[src/rtl/rng_health_pkg.sv]
// Shared types, widths and helpers for the RNG health monitor.
package rng_health_pkg;

  typedef enum logic [1:0] {
    ST_WARMUP   = 2'd0,
    ST_HEALTHY  = 2'd1,
    ST_DEGRADED = 2'd2,
    ST_ALARM    = 2'd3
  } health_state_e;

  localparam int CNT_W     = 8;
  localparam int BLK_W     = 16;
  localparam int WIN_CNT_W = 6;

  function automatic logic [WIN_CNT_W-1:0] popcount32(input logic [31:0] v);
    logic [WIN_CNT_W-1:0] c;
    c = '0;
    for (int i = 0; i < 32; i++) c = c + {{(WIN_CNT_W-1){1'b0}}, v[i]};
    return c;
  endfunction

  function automatic logic [CNT_W-1:0] sat_inc_cnt(input logic [CNT_W-1:0] v);
    return (&v) ? v : v + 1'b1;
  endfunction

  function automatic logic [BLK_W-1:0] sat_inc_blk(input logic [BLK_W-1:0] v);
    return (&v) ? v : v + 1'b1;
  endfunction

endpackage

[src/rtl/rng_health_monitor_fail_window.sv]
// Sliding window of the last WIN_LEN verdicts (1 = fail) with a registered fail count.
module fail_window
  import rng_health_pkg::*;
#(
  parameter int WIN_LEN = 16
) (
  input  logic                 clk,
  input  logic                 rst,
  input  logic                 shift_en,
  input  logic                 bit_in,
  input  logic                 clr,
  output logic [WIN_CNT_W-1:0] win_fails,
  output logic [WIN_CNT_W-1:0] win_next
);

  logic [WIN_LEN-1:0]   window_q, window_d;
  logic [31:0]          padded;
  logic [WIN_CNT_W-1:0] win_fails_q;

  always_comb begin
    window_d = window_q;
    if (clr)           window_d = '0;
    else if (shift_en) window_d = {window_q[WIN_LEN-2:0], bit_in};
    padded = '0;
    padded[WIN_LEN-1:0] = window_d;
    win_next = popcount32(padded);
  end

  always_ff @(posedge clk) begin
    if (rst) begin
      window_q    <= '0;
      win_fails_q <= '0;
    end else begin
      window_q    <= window_d;
      win_fails_q <= win_next;
    end
  end

  assign win_fails = win_fails_q;

endmodule

[src/rtl/rng_health_monitor.sv]
// Health FSM over block-test verdicts: warm-up discard, consecutive/windowed fail tracking,
// rng_ok gate for the entropy consumer and a sticky alarm.
module rng_health_monitor
  import rng_health_pkg::*;
#(
  parameter int WARMUP_BLOCKS = 1,
  parameter int MAX_CONSEC    = 3,
  parameter int WIN_LEN       = 16,
  parameter int MAX_WIN_FAILS = 4
) (
  input  logic        clk,
  input  logic        rst,
  input  logic        blk_done,
  input  logic        pass,
  input  logic        clr_alarm,
  output logic        rng_ok,
  output logic        alarm,
  output logic [1:0]  state,
  output logic [7:0]  consec_fails,
  output logic [5:0]  win_fails,
  output logic [15:0] blk_count
);

  localparam logic [CNT_W-1:0]     WARM_L    = CNT_W'(WARMUP_BLOCKS);
  localparam logic [CNT_W-1:0]     CONSEC_L  = CNT_W'(MAX_CONSEC);
  localparam logic [WIN_CNT_W-1:0] MAX_WIN_L = WIN_CNT_W'(MAX_WIN_FAILS);

  // Handshake: blk_done is a single-cycle valid with no back-pressure; pass is only
  // meaningful while blk_done is high, and every strobe is consumed in that cycle.
  health_state_e        state_q, state_d;
  logic [CNT_W-1:0]     warm_q, warm_d, consec_q, consec_d;
  logic [BLK_W-1:0]     blk_q, blk_d;
  logic                 rng_ok_q, rng_ok_d, alarm_q, alarm_d;
  logic                 clear_fire, win_shift;
  logic [WIN_CNT_W-1:0] win_next, win_fails_w;

  // A clear in ALARM takes priority and swallows any verdict arriving alongside it.
  assign clear_fire = clr_alarm && (state_q == ST_ALARM);
  assign win_shift  = blk_done && !clear_fire && (state_q != ST_WARMUP);

  fail_window #(.WIN_LEN(WIN_LEN)) u_fail_window (
    .clk      (clk),
    .rst      (rst),
    .shift_en (win_shift),
    .bit_in   (~pass),
    .clr      (clear_fire),
    .win_fails(win_fails_w),
    .win_next (win_next)
  );

  always_comb begin
    state_d  = state_q;
    warm_d   = warm_q;
    consec_d = consec_q;
    blk_d    = blk_q;
    if (clear_fire) begin
      state_d  = ST_WARMUP;
      warm_d   = WARM_L;
      consec_d = '0;
    end else if (blk_done) begin
      if (state_q == ST_WARMUP) begin
        warm_d = warm_q - 1'b1;
        if (warm_q == CNT_W'(1)) state_d = ST_HEALTHY;
      end else begin
        consec_d = pass ? '0 : sat_inc_cnt(consec_q);
        blk_d    = sat_inc_blk(blk_q);
        if (state_q != ST_ALARM) begin
          if (consec_d >= CONSEC_L || win_next > MAX_WIN_L) state_d = ST_ALARM;
          else if (consec_d != '0)                           state_d = ST_DEGRADED;
          else                                               state_d = ST_HEALTHY;
        end
      end
    end
    rng_ok_d = (state_d == ST_HEALTHY);
    alarm_d  = (state_d == ST_ALARM);
  end

  always_ff @(posedge clk) begin
    if (rst) begin
      state_q  <= ST_WARMUP;
      warm_q   <= WARM_L;
      consec_q <= '0;
      blk_q    <= '0;
      rng_ok_q <= 1'b0;
      alarm_q  <= 1'b0;
    end else begin
      state_q  <= state_d;
      warm_q   <= warm_d;
      consec_q <= consec_d;
      blk_q    <= blk_d;
      rng_ok_q <= rng_ok_d;
      alarm_q  <= alarm_d;
    end
  end

  assign state        = state_q;
  assign rng_ok       = rng_ok_q;
  assign alarm        = alarm_q;
  assign consec_fails = consec_q;
  assign win_fails    = win_fails_w;
  assign blk_count    = blk_q;

endmodule

[config.mk]
export PLATFORM = asap7
export DESIGN_NAME = rng_health_monitor
export DESIGN_NICKNAME = d
export VERILOG_FILES = /design/src/rtl/rng_health_pkg.sv /design/src/rtl/rng_health_monitor_fail_window.sv /design/src/rtl/rng_health_monitor.sv
export SDC_FILE = /design/constraint.sdc
export NUM_CORES = 1
export LEC_CHECK = 0
export BUFFER_PORTS_ARGS = -buffer_cell BUFx2_ASAP7_75t_R
export CAP_MARGIN = 10
export CELL_PAD_IN_SITES_DETAIL_PLACEMENT = 1
export CELL_PAD_IN_SITES_GLOBAL_PLACEMENT = 2
export CORE_ASPECT_RATIO = 0.8
export CORE_MARGIN = 1
export CORE_UTILIZATION = 24
export CORNER = WC
export CTS_BUF_LIST = BUFx16f_ASAP7_75t_R
export DETAILED_ROUTE_END_ITERATION = 8
export PLACE_DENSITY = 0.56
export SKIP_LAST_GASP = 1
export SYNTH_ARGS = -nofsm -noshare
export SYNTH_HDL_FRONTEND = slang
export SYNTH_HIERARCHICAL = 1
export SYNTH_MINIMUM_KEEP_SIZE = 0
export SYNTH_SLANG_ARGS = --single-unit
[constraint.sdc]
# times in ps, capacitances in fF
create_clock -name clk -period 4000 [get_ports clk]
set_input_delay 800 -clock clk [delete_from_list [all_inputs] [get_ports clk]]
set_output_delay 800 -clock clk [all_outputs]
set_load 5 [all_outputs]
* After elaboration in Yosys (flattened, before gate mapping)
Cells that the tools add are included.
** Word-level totals
- Register bits :: 58
- Word-level logic and storage cells :: 62
- Bits of input ports :: 5
- Output and inout bits :: 34
** Operators by class
- $add $sub $neg :: 18
- Equal/unequal tests :: 5
- Bitwise gates (word level) :: 4
- Magnitude comparators :: 2
- Muxes and demuxes :: 11
- Reduce and logical (&&, ||, !) cells :: 14
** Operators by type and width (count)
- $add A6 B1 Y6 :: 14
- $mux W16 :: 2
- $add A16 B1 Y16 const B :: 1
- $mux W8 :: 2
- $reduce_and A16 Y1 :: 1
- $mux W2 :: 7
- $add A8 B1 Y8 const B :: 1
- $eq A8 B1 Y1 const B :: 1
- $ge A8 B2 Y1 const B :: 1
- $reduce_and A8 Y1 :: 1
- $reduce_bool A8 Y1 :: 1
- $sub A8 B1 Y8 const B :: 1
- $gt A6 B3 Y1 const B :: 1
- $eq A2 B2 Y1 const B :: 2
- $not A1 Y1 :: 4
- $reduce_and A2 Y1 :: 2
- $reduce_and A4 Y1 :: 1
- $logic_and A1 B1 Y1 :: 3
- $add A1 B1 Y2 :: 1
- $eq A2 B1 Y1 const B :: 1
- $logic_not A2 Y1 :: 1
- $ne A2 B2 Y1 const B :: 1
- $reduce_bool A2 Y1 :: 1
- $reduce_or A2 Y1 :: 1
- 2 further kinds :: 2

* Logic depth before layout (Yosys ltp)
Gate-level depths: netlist of the first run.
- Depth in word-level cells :: 30
- Gate-level depth with buffers :: 25
- Gate-level depth less buffers :: 21

* Hierarchy
The synthesis of the first run kept the hierarchy.
** Modules (own cells, without submodules)
- rng_health_monitor :: area an instance 27.440 µm², cells an instance 216, instances 1
- fail_window :: area an instance 19.012 µm², cells an instance 163, instances 1

* Worst setup path before layout of the first run
Ideal clock, no wire load.
- Path type :: input port to flip-flop
- Start point :: in blk_done
- End point :: reg rng_ok_q, in the netlist rng_ok
- Slack :: 1981.8 ps
- Cell stages on the path :: 23
- Required time :: 3971.8 ps
- Library setup time :: 28.2 ps
- Path buffers :: 6
- Arrival time :: 1990.0 ps
- Path through :: BUFx2 -> OA211x2 -> BUFx2 -> BUFx6f -> BUFx2 -> BUFx2 -> NOR2x1 -> AO21x1 -> NAND2x1 -> FAx1 -> INVx1 -> FAx1 -> FAx1 -> FAx1 -> OA211x2 -> OR3x1 -> OA211x2 -> BUFx6f -> NOR3x1 -> AND4x1 -> AO31x2 -> AO221x1 -> AND2x2
** Between the ends
- Word-level cells in the longest chain between the ends :: 27
** RTL lines
- start, declared :: RTL line rng_health_monitor.sv:13 : input logic blk_done,
- $logic_and A1 B1 Y1 (*) (2 in series) :: RTL line rng_health_monitor.sv:39 : assign win_shift = blk_done && !clear_fire && (state_q != ST_WARMUP);
- via win_shift :: RTL line rng_health_monitor.sv:34 : logic clear_fire, win_shift;
- $mux W16 (*) :: RTL line rng_health_monitor_fail_window.sv:23 : else if (shift_en) window_d = {window_q[WIN_LEN-2:0], bit_in};
- $mux W16 (*) :: RTL line rng_health_monitor_fail_window.sv:22 : if (clr) window_d = '0;
- $add A1 B1 Y2 :: RTL line rng_health_pkg.sv:18 : for (int i = 0; i < 32; i++) c = c + {{(WIN_CNT_W-1){1'b0}}, v[i]};
- $add A6 B1 Y6 (13 in series) :: RTL line rng_health_pkg.sv:18
- $add A6 B1 Y6 (*) :: RTL line rng_health_pkg.sv:18
- via win_next[3] :: RTL line rng_health_monitor.sv:35 : logic [WIN_CNT_W-1:0] win_next, win_fails_w;
- $gt A6 B3 Y1 (*) :: RTL line rng_health_monitor.sv:68 : if (consec_d >= CONSEC_L || win_next > MAX_WIN_L) state_d = ST_ALARM;
- $logic_or A1 B1 Y1 (*) :: RTL line rng_health_monitor.sv:68
- $mux W2 (*) :: RTL line rng_health_monitor.sv:68
- $mux W2 (*) :: RTL line rng_health_monitor.sv:67 : if (state_q != ST_ALARM) begin
- $mux W2 (*) :: RTL line rng_health_monitor.sv:61 : if (state_q == ST_WARMUP) begin
- $mux W2 (*) :: RTL line rng_health_monitor.sv:60 : end else if (blk_done) begin
- $mux W2 (*) :: RTL line rng_health_monitor.sv:56 : if (clear_fire) begin
- $eq A2 B1 Y1 (*) :: RTL line rng_health_monitor.sv:74 : rng_ok_d = (state_d == ST_HEALTHY);
- end signal, assigned :: RTL line rng_health_monitor.sv:91 : rng_ok_q <= rng_ok_d;
- end, declared :: RTL line rng_health_monitor.sv:33 : logic rng_ok_q, rng_ok_d, alarm_q, alarm_d;
Mark *: on every way through the listed nets, which the timed path passes. The rest lies on a longest branch.
A chain may end at the register's enable or synchronous reset.

* Worst setup path after layout of the first run
- Start point :: in blk_done
- End point :: reg rng_ok_q, in the netlist rng_ok
** Between the ends
- Word-level cells in the longest chain between the ends :: 27
** RTL lines (RTL line)
- $logic_and A1 B1 Y1 (*) (2 in series) :: rng_health_monitor.sv:39
- $mux W16 (*) :: rng_health_monitor_fail_window.sv:23
- $mux W16 (*) :: rng_health_monitor_fail_window.sv:22
- $add A1 B1 Y2 :: rng_health_pkg.sv:18
- $add A6 B1 Y6 (13 in series) :: rng_health_pkg.sv:18
- $add A6 B1 Y6 (*) :: rng_health_pkg.sv:18
- via win_next[3] :: rng_health_monitor.sv:35
- $gt A6 B3 Y1 (*) :: rng_health_monitor.sv:68
- $logic_or A1 B1 Y1 (*) :: rng_health_monitor.sv:68
- $mux W2 (*) :: rng_health_monitor.sv:68
- $mux W2 (*) :: rng_health_monitor.sv:67
- $mux W2 (*) :: rng_health_monitor.sv:61
- $mux W2 (*) :: rng_health_monitor.sv:60
- $mux W2 (*) :: rng_health_monitor.sv:56
- $eq A2 B1 Y1 (*) :: rng_health_monitor.sv:74
Marks and branches as above.

==> reports/metrics.yaml, run 1 <==
status: "finished, final reports clean"
clock_latency_ps: 65
cts_setup_buffers: 0
grt_pass1_vias: 2903
hold_viol_final: 0
num-fill-cells: 990
hold_path_startpoint: "blk_count[15]$_SDFFE_PP0P_"
die-area_um2: 254
ant_nets: 0
layout.nets: 413
fmax_mhz: 501
cap_violations: 0
final_common_cell: "INVx1"
yosys_warnings: 33
critPathTopFamily: "adder cells"
slew_headroom: 0.346
rsz0062_at_grt: "false"
cts_buffers: 9
gp_congestion: 0.514
wire_per_inst_um: 1.86
rr_worst_depth: 18
start_kind: "input port"
setup-tns-final_ps: 0
crit_required_ps: 4042
r2r_end: "rng_ok$_SDFF_PP0_"
postCtsHoldBufs: 0
critPathCaptureType: "flop"
initial_core_util: 0.247
core_area_um2: 188
die_w_um: 17.6
chipHeight_um: 14.4
cts.path.max_buffers: 2
min_path_type: "flop to flop"
core.rowCount: 45
final_cells: 493
setup_viol: 0
fin_skew_ps: 4.36
netlist_area_um2: 46.5
grt_pass1_wl_um: 1470
fin_crit_ps: 1995
dpl_worst_slack_ps: 1929
drt-initial-drc-count: 78
worst-setup-path-type: "input port to flop"
max_stage_delay_ps: 141
period_share: 0.499
synthDistinctLibCells: 33
cts_resized: 0
grt_usage: 0.0468
vias: 3005
regArea_um2: 16.6
crit_top_cell: "FAx1"
syn_area_per_cell_um2: 0.123
cp.buffers_inverters: 3
p_total_uw: 77.9
p_per_area_nw_per_um2: 1460
drc: 0
reg2reg_from: "state[0]$_SDFF_PP0_"
numClockSinks: 57
postSynthCellCount: 379
final_cell_mix: "INVx1 (72), DFFHQNx1 (57), BUFx2 (37)"
cts_root_buf: "BUFx16f"
path_clk_slew_ps: 13
io_buffer_count: 37
viasPerCell: 6.10
dp_hpwl_um: 696
cts-htree-levels: 3
r2r_setup_slack_ps: 2620
multiInputGateArea_um2: 24.3
ys_ff_latch: 57
ios: 39
overflow: 0
cp_data_arrival_time_ps: 2036
totalWireLength_um: 915
final-max-slew-violation-count: 0
leakagePower_nw: 697
num_antenna_cells: 0
grt_start_max_net_pins: 32
crit_chain: "BUFx2 -> OA211x2 -> INVx1 -> AND2x2 -> OR3x1 -> FAx1 -> INVx1 -> FAx1 -> FAx1 -> FAx1 -> OA211x2 -> OR3x1 -> OA211x2 -> NOR3x1 -> AND4x1 -> AO31x2 -> AO221x1 -> AND2x2"
hold_depth: 1
drive_above_1_share: 0.323
area_growth_pct: 14.6
hold_end: "blk_count[15]$_SDFFE_PP0P_"
setup_slack_ps: 2005
dp_cells: 477
ys_seq_area_frac: 0.358
cp_slowest_cell: "FAx1"
ir_worst_vdd_mv: 0.489
critPathMaxFanout: 31
worst_slew_pin_slew_ps: 209
drt_first_pass_iters: 4
cts_tree: "done"
cell families after synthesis:
logic type                 share of synthesized area
buffers and inverters                          0.119
DFF                                            0.358
and+or+nand+nor                                0.253
AOI/OAI and AO/OA                              0.173
adders and majority gates                     0.0439
xor gates and xnor gates                      0.0521
other                                       0.000942
how the worst max path moves through the flow:
| stage | start | endpoint | slack (ps) | cells past startpoint |
|---|---|---|---|---|
| floorplan | blk_done | rng_ok$_SDFF_PP0_ | 1982 | 23 |
| global placement | blk_done | rng_ok$_SDFF_PP0_ | 1949 | 20 |
| detailed placement | blk_done | rng_ok$_SDFF_PP0_ | 1929 | 18 |
| CTS | blk_done | rng_ok$_SDFF_PP0_ | 2000 | 18 |
| global route | blk_done | rng_ok$_SDFF_PP0_ | 1948 | 18 |
| finish | blk_done | rng_ok$_SDFF_PP0_ | 2005 | 18 |
stage by stage:
stage	hold WS (ps)	utilization	instance area, um2
after floorplan	80.9	-	46.5
after global placement	87.5	0.262	49.4
after detailed placement	88.1	0.262	49.4
after CTS	88.3	0.283	53.2
after global routing	94.6	0.283	53.2
final	86.7	0.283	53.2
flip-flops by register name, summed over array words and instances (netlist names):
| name | cells |
|---|---|
| warm_q | 8 |
| alarm | 1 |
| consec_fails | 8 |
| u_fail_window/win_fails | 5 |
| blk_count | 16 |
| u_fail_window/window_q | 16 |
| rng_ok | 1 |
| state | 2 |
metal layers:
metal	up-vias	wire (um)	global-route usage
M1	1227	-	-
M2	1650	452	0.115
M3	100	389	0.0793
M4	26	48	0.0218
M5	2	25	0.0149
M6	0	0	0
M7	-	0	0
cells in the mapped netlist, drive strengths merged:
master  instances  area [um2]
AOI221          1       0.204
AO31            2       0.467
OR3             9       0.787
OA31            1       0.219
OR4             7       0.714
BUF            30        2.42
NOR2           20        1.75
OAI21           9        1.05
FA             10        2.04
AO21           16        1.40
AO221           5       0.729
NAND2          27        2.36
OR2             8       0.700
XNOR2          12        1.94
AND2           25        2.19
OA211          19        2.22
AND3           17        1.50
DFFHQN         57        16.6
AOI211          2       0.350
TIELO           1      0.0437
OR5             3       0.365
INV            71        3.11
NOR3            4       0.642
OA21            7       0.714
AND4            5       0.510
AND5            2       0.233
AOI21           6       0.700
XOR2            3       0.481
power breakdown:
| part | switching [mW] | internal (mW) | total (mW) | leakage [nW] |
|---|---|---|---|---|
| Sequential | 0.00129 | 0.0172 | 0.0187 | 147 |
| Combinational | 0.0204 | 0.0169 | 0.0378 | 468 |
| Clock | 0.00642 | 0.0149 | 0.0214 | 81.3 |
area by class of cell:
cell class / instances / area share
clock inverter: 5 / 0.00548
sequential: 57 / 0.312
timing repair buffer: 37 / 0.0507
inverter: 71 / 0.0584
clock buffer: 11 / 0.0663
tie: 2 / 0.00164
multi-input combinational: 220 / 0.456
tap: 90 / 0.0493
Note: power is estimated with default switching activity, not from simulation.
==> run 2, diff against run 1 <==
ABC_AREA = 1   (was unset)
PLACE_DENSITY = 0.58   (was 0.56)
clock period = 1792 ps   (was 4000 ps; I/O delays follow)
==> run 2 against run 1 <==
Against the previous run: design area increased by 4.5%; synthesized cell count increased by 5.0%; via count increased by 3.1%; sequential cell count unchanged; synthesized area increased by 3.5%; sequential share of layout area decreased by 1.4 points; die area increased by 3.1%; clock skew decreased by 0.18 ps.
==> reports/metrics.yaml, run 2 <==
numClockSinks: 57
period_share: 0.893
viasPerCell: 5.91
grt_pass1_vias: 3158
finish.utilization: 0.284
synth_top_area_share: 0.346
num-fill-cells: 1049
synthDistinctLibCells: 33
hold_depth: 1
synth_most_common_cell: "INVx1"
final-max-slew-violation-count: 0
reg2reg_from: "state[1]$_SDFF_PP0_"
io_buffer_count: 37
hold_end: "blk_count[5]$_SDFFE_PP0P_"
layout.nets: 442
die-area_um2: 261
drt_first_pass_iters: 2
vias: 3098
dp_hpwl_um: 707
ys_seq_area_frac: 0.346
core.rowCount: 46
drt-m2-wl_um: 436
final_common_cell: "INVx1"
wire_per_inst_um: 1.77
cts_buffers: 9
netlist_area_um2: 48.1
cts_tree: "done"
drt-initial-drc-count: 34
worst_slew_pin_slew_ps: 176
hold_path_startpoint: "blk_count[5]$_SDFFE_PP0P_"
cts_setup_buffers: 0
r2r_end: "alarm$_SDFF_PP0_"
ys_top_cells_by_count: "INVx1 (66), DFFHQNx1 (57), NOR2x1 (44)"
synthArstFlopShare: 0
postCtsHoldBufs: 0
min_path_type: "flop to flop"
critPathCaptureType: "flop"
initial_core_util: 0.246
fin_crit_ps: 1600
fin_skew_ps: 4.18
critPathMaxFanout: 11
cp_slowest_cell: "FAx1"
cts_root_buf: "BUFx16f"
drive_above_1_share: 0.294
grt_use_m2: 0.107
synth-main-ff-cell: "DFFHQNx1"
overflow: 0
grt_start_max_net_pins: 21
core_area_um2: 196
dpl_worst_slack_ps: 113
slew_headroom: 0.449
critPathTopFamily: "adder cells"
hold_ws_ps: 83.9
setup_slack_ps: 192
cts.path.max_buffers: 2
rsz0062_at_grt: "false"
clock_latency_ps: 65
m3_usage: 0.0833
grt_usage: 0.0461
cp.buffers_inverters: 7
chipHeight_um: 14.7
synthTopCellsByArea: "DFFHQNx1 (35%), NOR2x1 (8.0%), INVx1 (6.0%)"
postSynthCellCount: 398
gp_congestion: 0.524
cap_violations: 0
setup_viol: 0
grt_pass1_wl_um: 1530
use_m4: 0.0185
syn_area_per_cell_um2: 0.121
die_w_um: 17.8
fmax_mhz: 625
path_clk_slew_ps: 14
ios: 39
busiest_layer: "M2"
status: "finished, final reports clean"
wl_m4_um: 46
setup-tns-final_ps: 0
yosysTopAreaCell: "DFFHQNx1"
cts_resized: 0
r2r_setup_slack_ps: 428
worst-setup-path-type: "input port to flop"
drc: 0
wl_m3_um: 410
max_stage_delay_ps: 177
cts-htree-levels: 3
ys_ff_latch: 57
yosys_warnings: 33
totalWireLength_um: 926
hold_viol_final: 0
rr_worst_depth: 24
num_antenna_cells: 0
crit_required_ps: 1830
start_kind: "input port"
final_cell_mix: "INVx1 (66), DFFHQNx1 (57), NOR2x1 (44)"
cp_data_arrival_time_ps: 1639
ant_nets: 0
area_growth_pct: 15.7
## run 2: worst max path at each step
stage              from               end  slack [ps]  cells past startpoint
3_5_place_dp   blk_done  alarm$_SDFF_PP0_         113                     25
2_1_floorplan  blk_done  alarm$_SDFF_PP0_         252                     28
3_3_place_gp   blk_done  alarm$_SDFF_PP0_         129                     25
5_1_grt        blk_done  alarm$_SDFF_PP0_         107                     25
6_report       blk_done  alarm$_SDFF_PP0_         192                     25
4_1_cts        blk_done  alarm$_SDFF_PP0_         182                     25
## run 2: per-layer routing
layer	vias to the layer above	share of wire
M7	-	0
M6	0	0
M5	0	0.035
M4	32	0.050
M3	82	0.44
M2	1701	0.47
M1	1283	-
## run 2: stage by stage
step,cell area (um2),std cells
after floorplan,48.1,399
after global placement,51.8,508
after detailed placement,51.8,508
after CTS,55.6,524
after global routing,55.6,524
final,55.6,524
## run 2: cells by family (layout without fill, tap and decap cells)
logic type / Yosys count / after routing / share of synthesized area
simple gates: 136 / 136 / 0.276
compound gates: 96 / 96 / 0.210
buf+inv: 92 / 125 / 0.105
flops: 57 / 57 / 0.346
fa+ha+maj: 10 / 10 / 0.0424
xor+xnor: 6 / 6 / 0.0200
other cells: 1 / 2 / 0.000909
## run 2: cell type report
type,count,area (um2),share of cell area
multi-input combinational,248,26.4,0.474
sequential,57,16.6,0.299
clock buffer,11,3.53,0.0634
inverter,71,3.25,0.0584
timing repair buffer,38,2.77,0.0498
tap,92,2.68,0.0482
clock inverter,5,0.306,0.00550
tie,2,0.0875,0.00157
Power of run 2 is left out: the tool's default activity adds up to more than one toggle a clock period on the data nets, which glitch-free logic cannot reach.
==> run 3, diff against run 2 <==
CAP_MARGIN = 20   (was 10)
SYNTH_HIERARCHICAL = unset   (was 1)
SYNTH_MINIMUM_KEEP_SIZE = unset   (was 0)
==> run 3 against run 2 <==
Against the previous run: critical path depth up 1; fmax up 4.0%; synthesized area down 1.4%; wire length up 1.3%; global-route usage up 0.13 points; clock skew up 0.67 ps; via count down 4.4%; sequential share of layout area up 0.64 points; clock-buffer cell count down 1.
==> reports/metrics.yaml, run 3 <==
worst-setup-path-type: "input port to flop"
ys_top_cells_by_count: "INVx1 (73), DFFHQNx1 (57), NAND2x1 (43)"
critPathMaxFanout: 16
ir_worst_vdd_mv: 1.24
path_clk_slew_ps: 14
chipHeight_um: 14.6
multiInputGateArea_um2: 25.2
yosysTopAreaCell: "DFFHQNx1"
totalWireLength_um: 938
num_antenna_cells: 0
synthDistinctLibCells: 35
status: "finished, final reports clean"
start_kind: "input port"
syn_area_per_cell_um2: 0.121
rsz0062_at_grt: "false"
rr_worst_depth: 26
grt_pass1_wl_um: 1510
drt_first_pass_iters: 3
worst_slew_pin_slew_ps: 193
die_w_um: 17.7
io_buffer_count: 37
numClockSinks: 57
reg2reg_from: "state[0]$_SDFF_PP0_"
core.rowCount: 46
setup_viol: 0
postSynthCellCount: 393
wire_per_inst_um: 1.82
cap_violations: 0
r2r_setup_slack_ps: 445
layout.nets: 433
regArea_um2: 16.6
slew_headroom: 0.396
synth-main-ff-cell: "DFFHQNx1"
drt-initial-drc-count: 62
leakagePower_nw: 713
max_stage_delay_ps: 125
hold_depth: 1
final_cell_mix: "INVx1 (73), DFFHQNx1 (57), NAND2x1 (43)"
viasPerCell: 5.76
netlist_area_um2: 47.4
syn_nets: 409
final-max-slew-violation-count: 0
ys_seq_area_frac: 0.350
grt_pass1_vias: 2998
fin_skew_ps: 4.85
min_path_type: "flop to flop"
cts_root_buf: "BUFx16f"
cts_resized: 0
p_per_area_nw_per_um2: 3600
period_share: 0.859
hold_end: "blk_count[10]$_SDFFE_PP0P_"
cts_buffers: 9
gp_congestion: 0.516
num-fill-cells: 1041
critPathCaptureType: "flop"
crit_top_cell: "FAx1"
cts.path.max_buffers: 2
cp_data_arrival_time_ps: 1578
area_growth_pct: 14.8
fin_crit_ps: 1539
vias: 2963
dp_hpwl_um: 731
yosys_warnings: 1
ys_ff_latch: 57
synthTopCellsByArea: "DFFHQNx1 (35%), NAND2x1 (7.9%), NOR2x1 (7.0%)"
crit_required_ps: 1831
drive_above_1_share: 0.315
setup-tns-final_ps: 0
cts_tree: "done"
synthArstFlopShare: 0
fmax_mhz: 650
r2r_end: "alarm$_SDFF_PP0_"
hold_viol_final: 0
synth_top_area_share: 0.350
ios: 39
drc: 0
ant_nets: 0
cts-htree-levels: 3
hold_path_startpoint: "blk_count[10]$_SDFFE_PP0P_"
clock_latency_ps: 65
initial_core_util: 0.244
overflow: 0
synth_most_common_cell: "INVx1"
grt_start_max_net_pins: 19
cp_slowest_cell: "FAx1"
grt_usage: 0.0473
p_total_uw: 196
die-area_um2: 258
final_common_cell: "INVx1"
core_area_um2: 194
postCtsHoldBufs: 0
cts_setup_buffers: 0
## run 3: cell count changes after synthesis, sizes merged, moves of 2 or more
| cell | change |
|---|---|
| BUF | +6 |
| NAND2 | +16 |
| INV | +6 |
| NOR2 | -8 |
| OR2 | +2 |
| OA21 | -8 |
| XOR2 | -3 |
| OR3 | -3 |
| AOI21 | -5 |
| OA211 | +15 |
| AO21 | -25 |
| XNOR2 | +3 |
| OAI21 | -3 |
## run 3: cells by family (layout without fill, tap and decap cells)
logic type,after synthesis,after routing,synth area share
AND/OR/NAND/NOR,143,143,0.293
buffers and inverters,104,133,0.118
AO/OA/AOI/OAI,71,71,0.170
flip-flops,57,57,0.350
adder cells (fa/ha/maj),11,11,0.0473
XOR/XNOR,6,6,0.0203
other,1,1,0.000922
## run 3: layout make-up
| type | count | share of cell area |
|---|---|---|
| clock buffers | 10 | 0.0589 |
| flip-flops and latches | 57 | 0.305 |
| clock inverters | 6 | 0.00723 |
| tie cells | 1 | 0.000803 |
| inverters | 77 | 0.0632 |
| repair buffers | 40 | 0.0535 |
| multi-input cells | 231 | 0.462 |
| well taps | 92 | 0.0493 |
## run 3: how the worst max path moves through the flow
stage	slack [ps]	startpoint	end
4_1_cts	243	blk_done	alarm$_SDFF_PP0_
2_1_floorplan	256	blk_done	alarm$_SDFF_PP0_
3_3_place_gp	196	blk_done	alarm$_SDFF_PP0_
6_report	253	blk_done	alarm$_SDFF_PP0_
5_1_grt	171	blk_done	alarm$_SDFF_PP0_
3_5_place_dp	176	blk_done	alarm$_SDFF_PP0_
## run 3: power breakdown
group / leakage (nW) / internal (mW) / switching (mW)
combinational: 489 / 0.0416 / 0.0610
clock: 76.0 / 0.0306 / 0.0146
sequential: 148 / 0.0424 / 0.00500
## run 3: stage by stage
step	utilization	setup WS (ps)	hold slack [ps]	std cells	area, um2
after floorplan	-	256	84.2	393	47.4
after global placement	0.262	196	88.3	498	50.9
after detailed placement	0.262	176	86.7	498	50.9
after CTS	0.280	243	89.3	514	54.5
after global routing	0.280	171	94.1	514	54.5
final	0.280	253	89.2	514	54.5
## run 3: routing by layer
layer | vias up | part of all wire | track usage | wire length (um)
M1 | 1232 | - | - | -
M2 | 1608 | 0.49 | 0.115 | 459
M3 | 101 | 0.41 | 0.0788 | 384
M4 | 22 | 0.075 | 0.0235 | 70
M5 | 0 | 0.026 | 0.0159 | 24
M6 | 0 | 0 | 0 | 0
M7 | - | 0 | 0 | 0
## run 3: critical path, delay by kind of cell
kind	cells	cell delay [ps]
buf+inv	8	299
compound gates	3	113
fa+ha+maj	7	545
simple gates	8	256
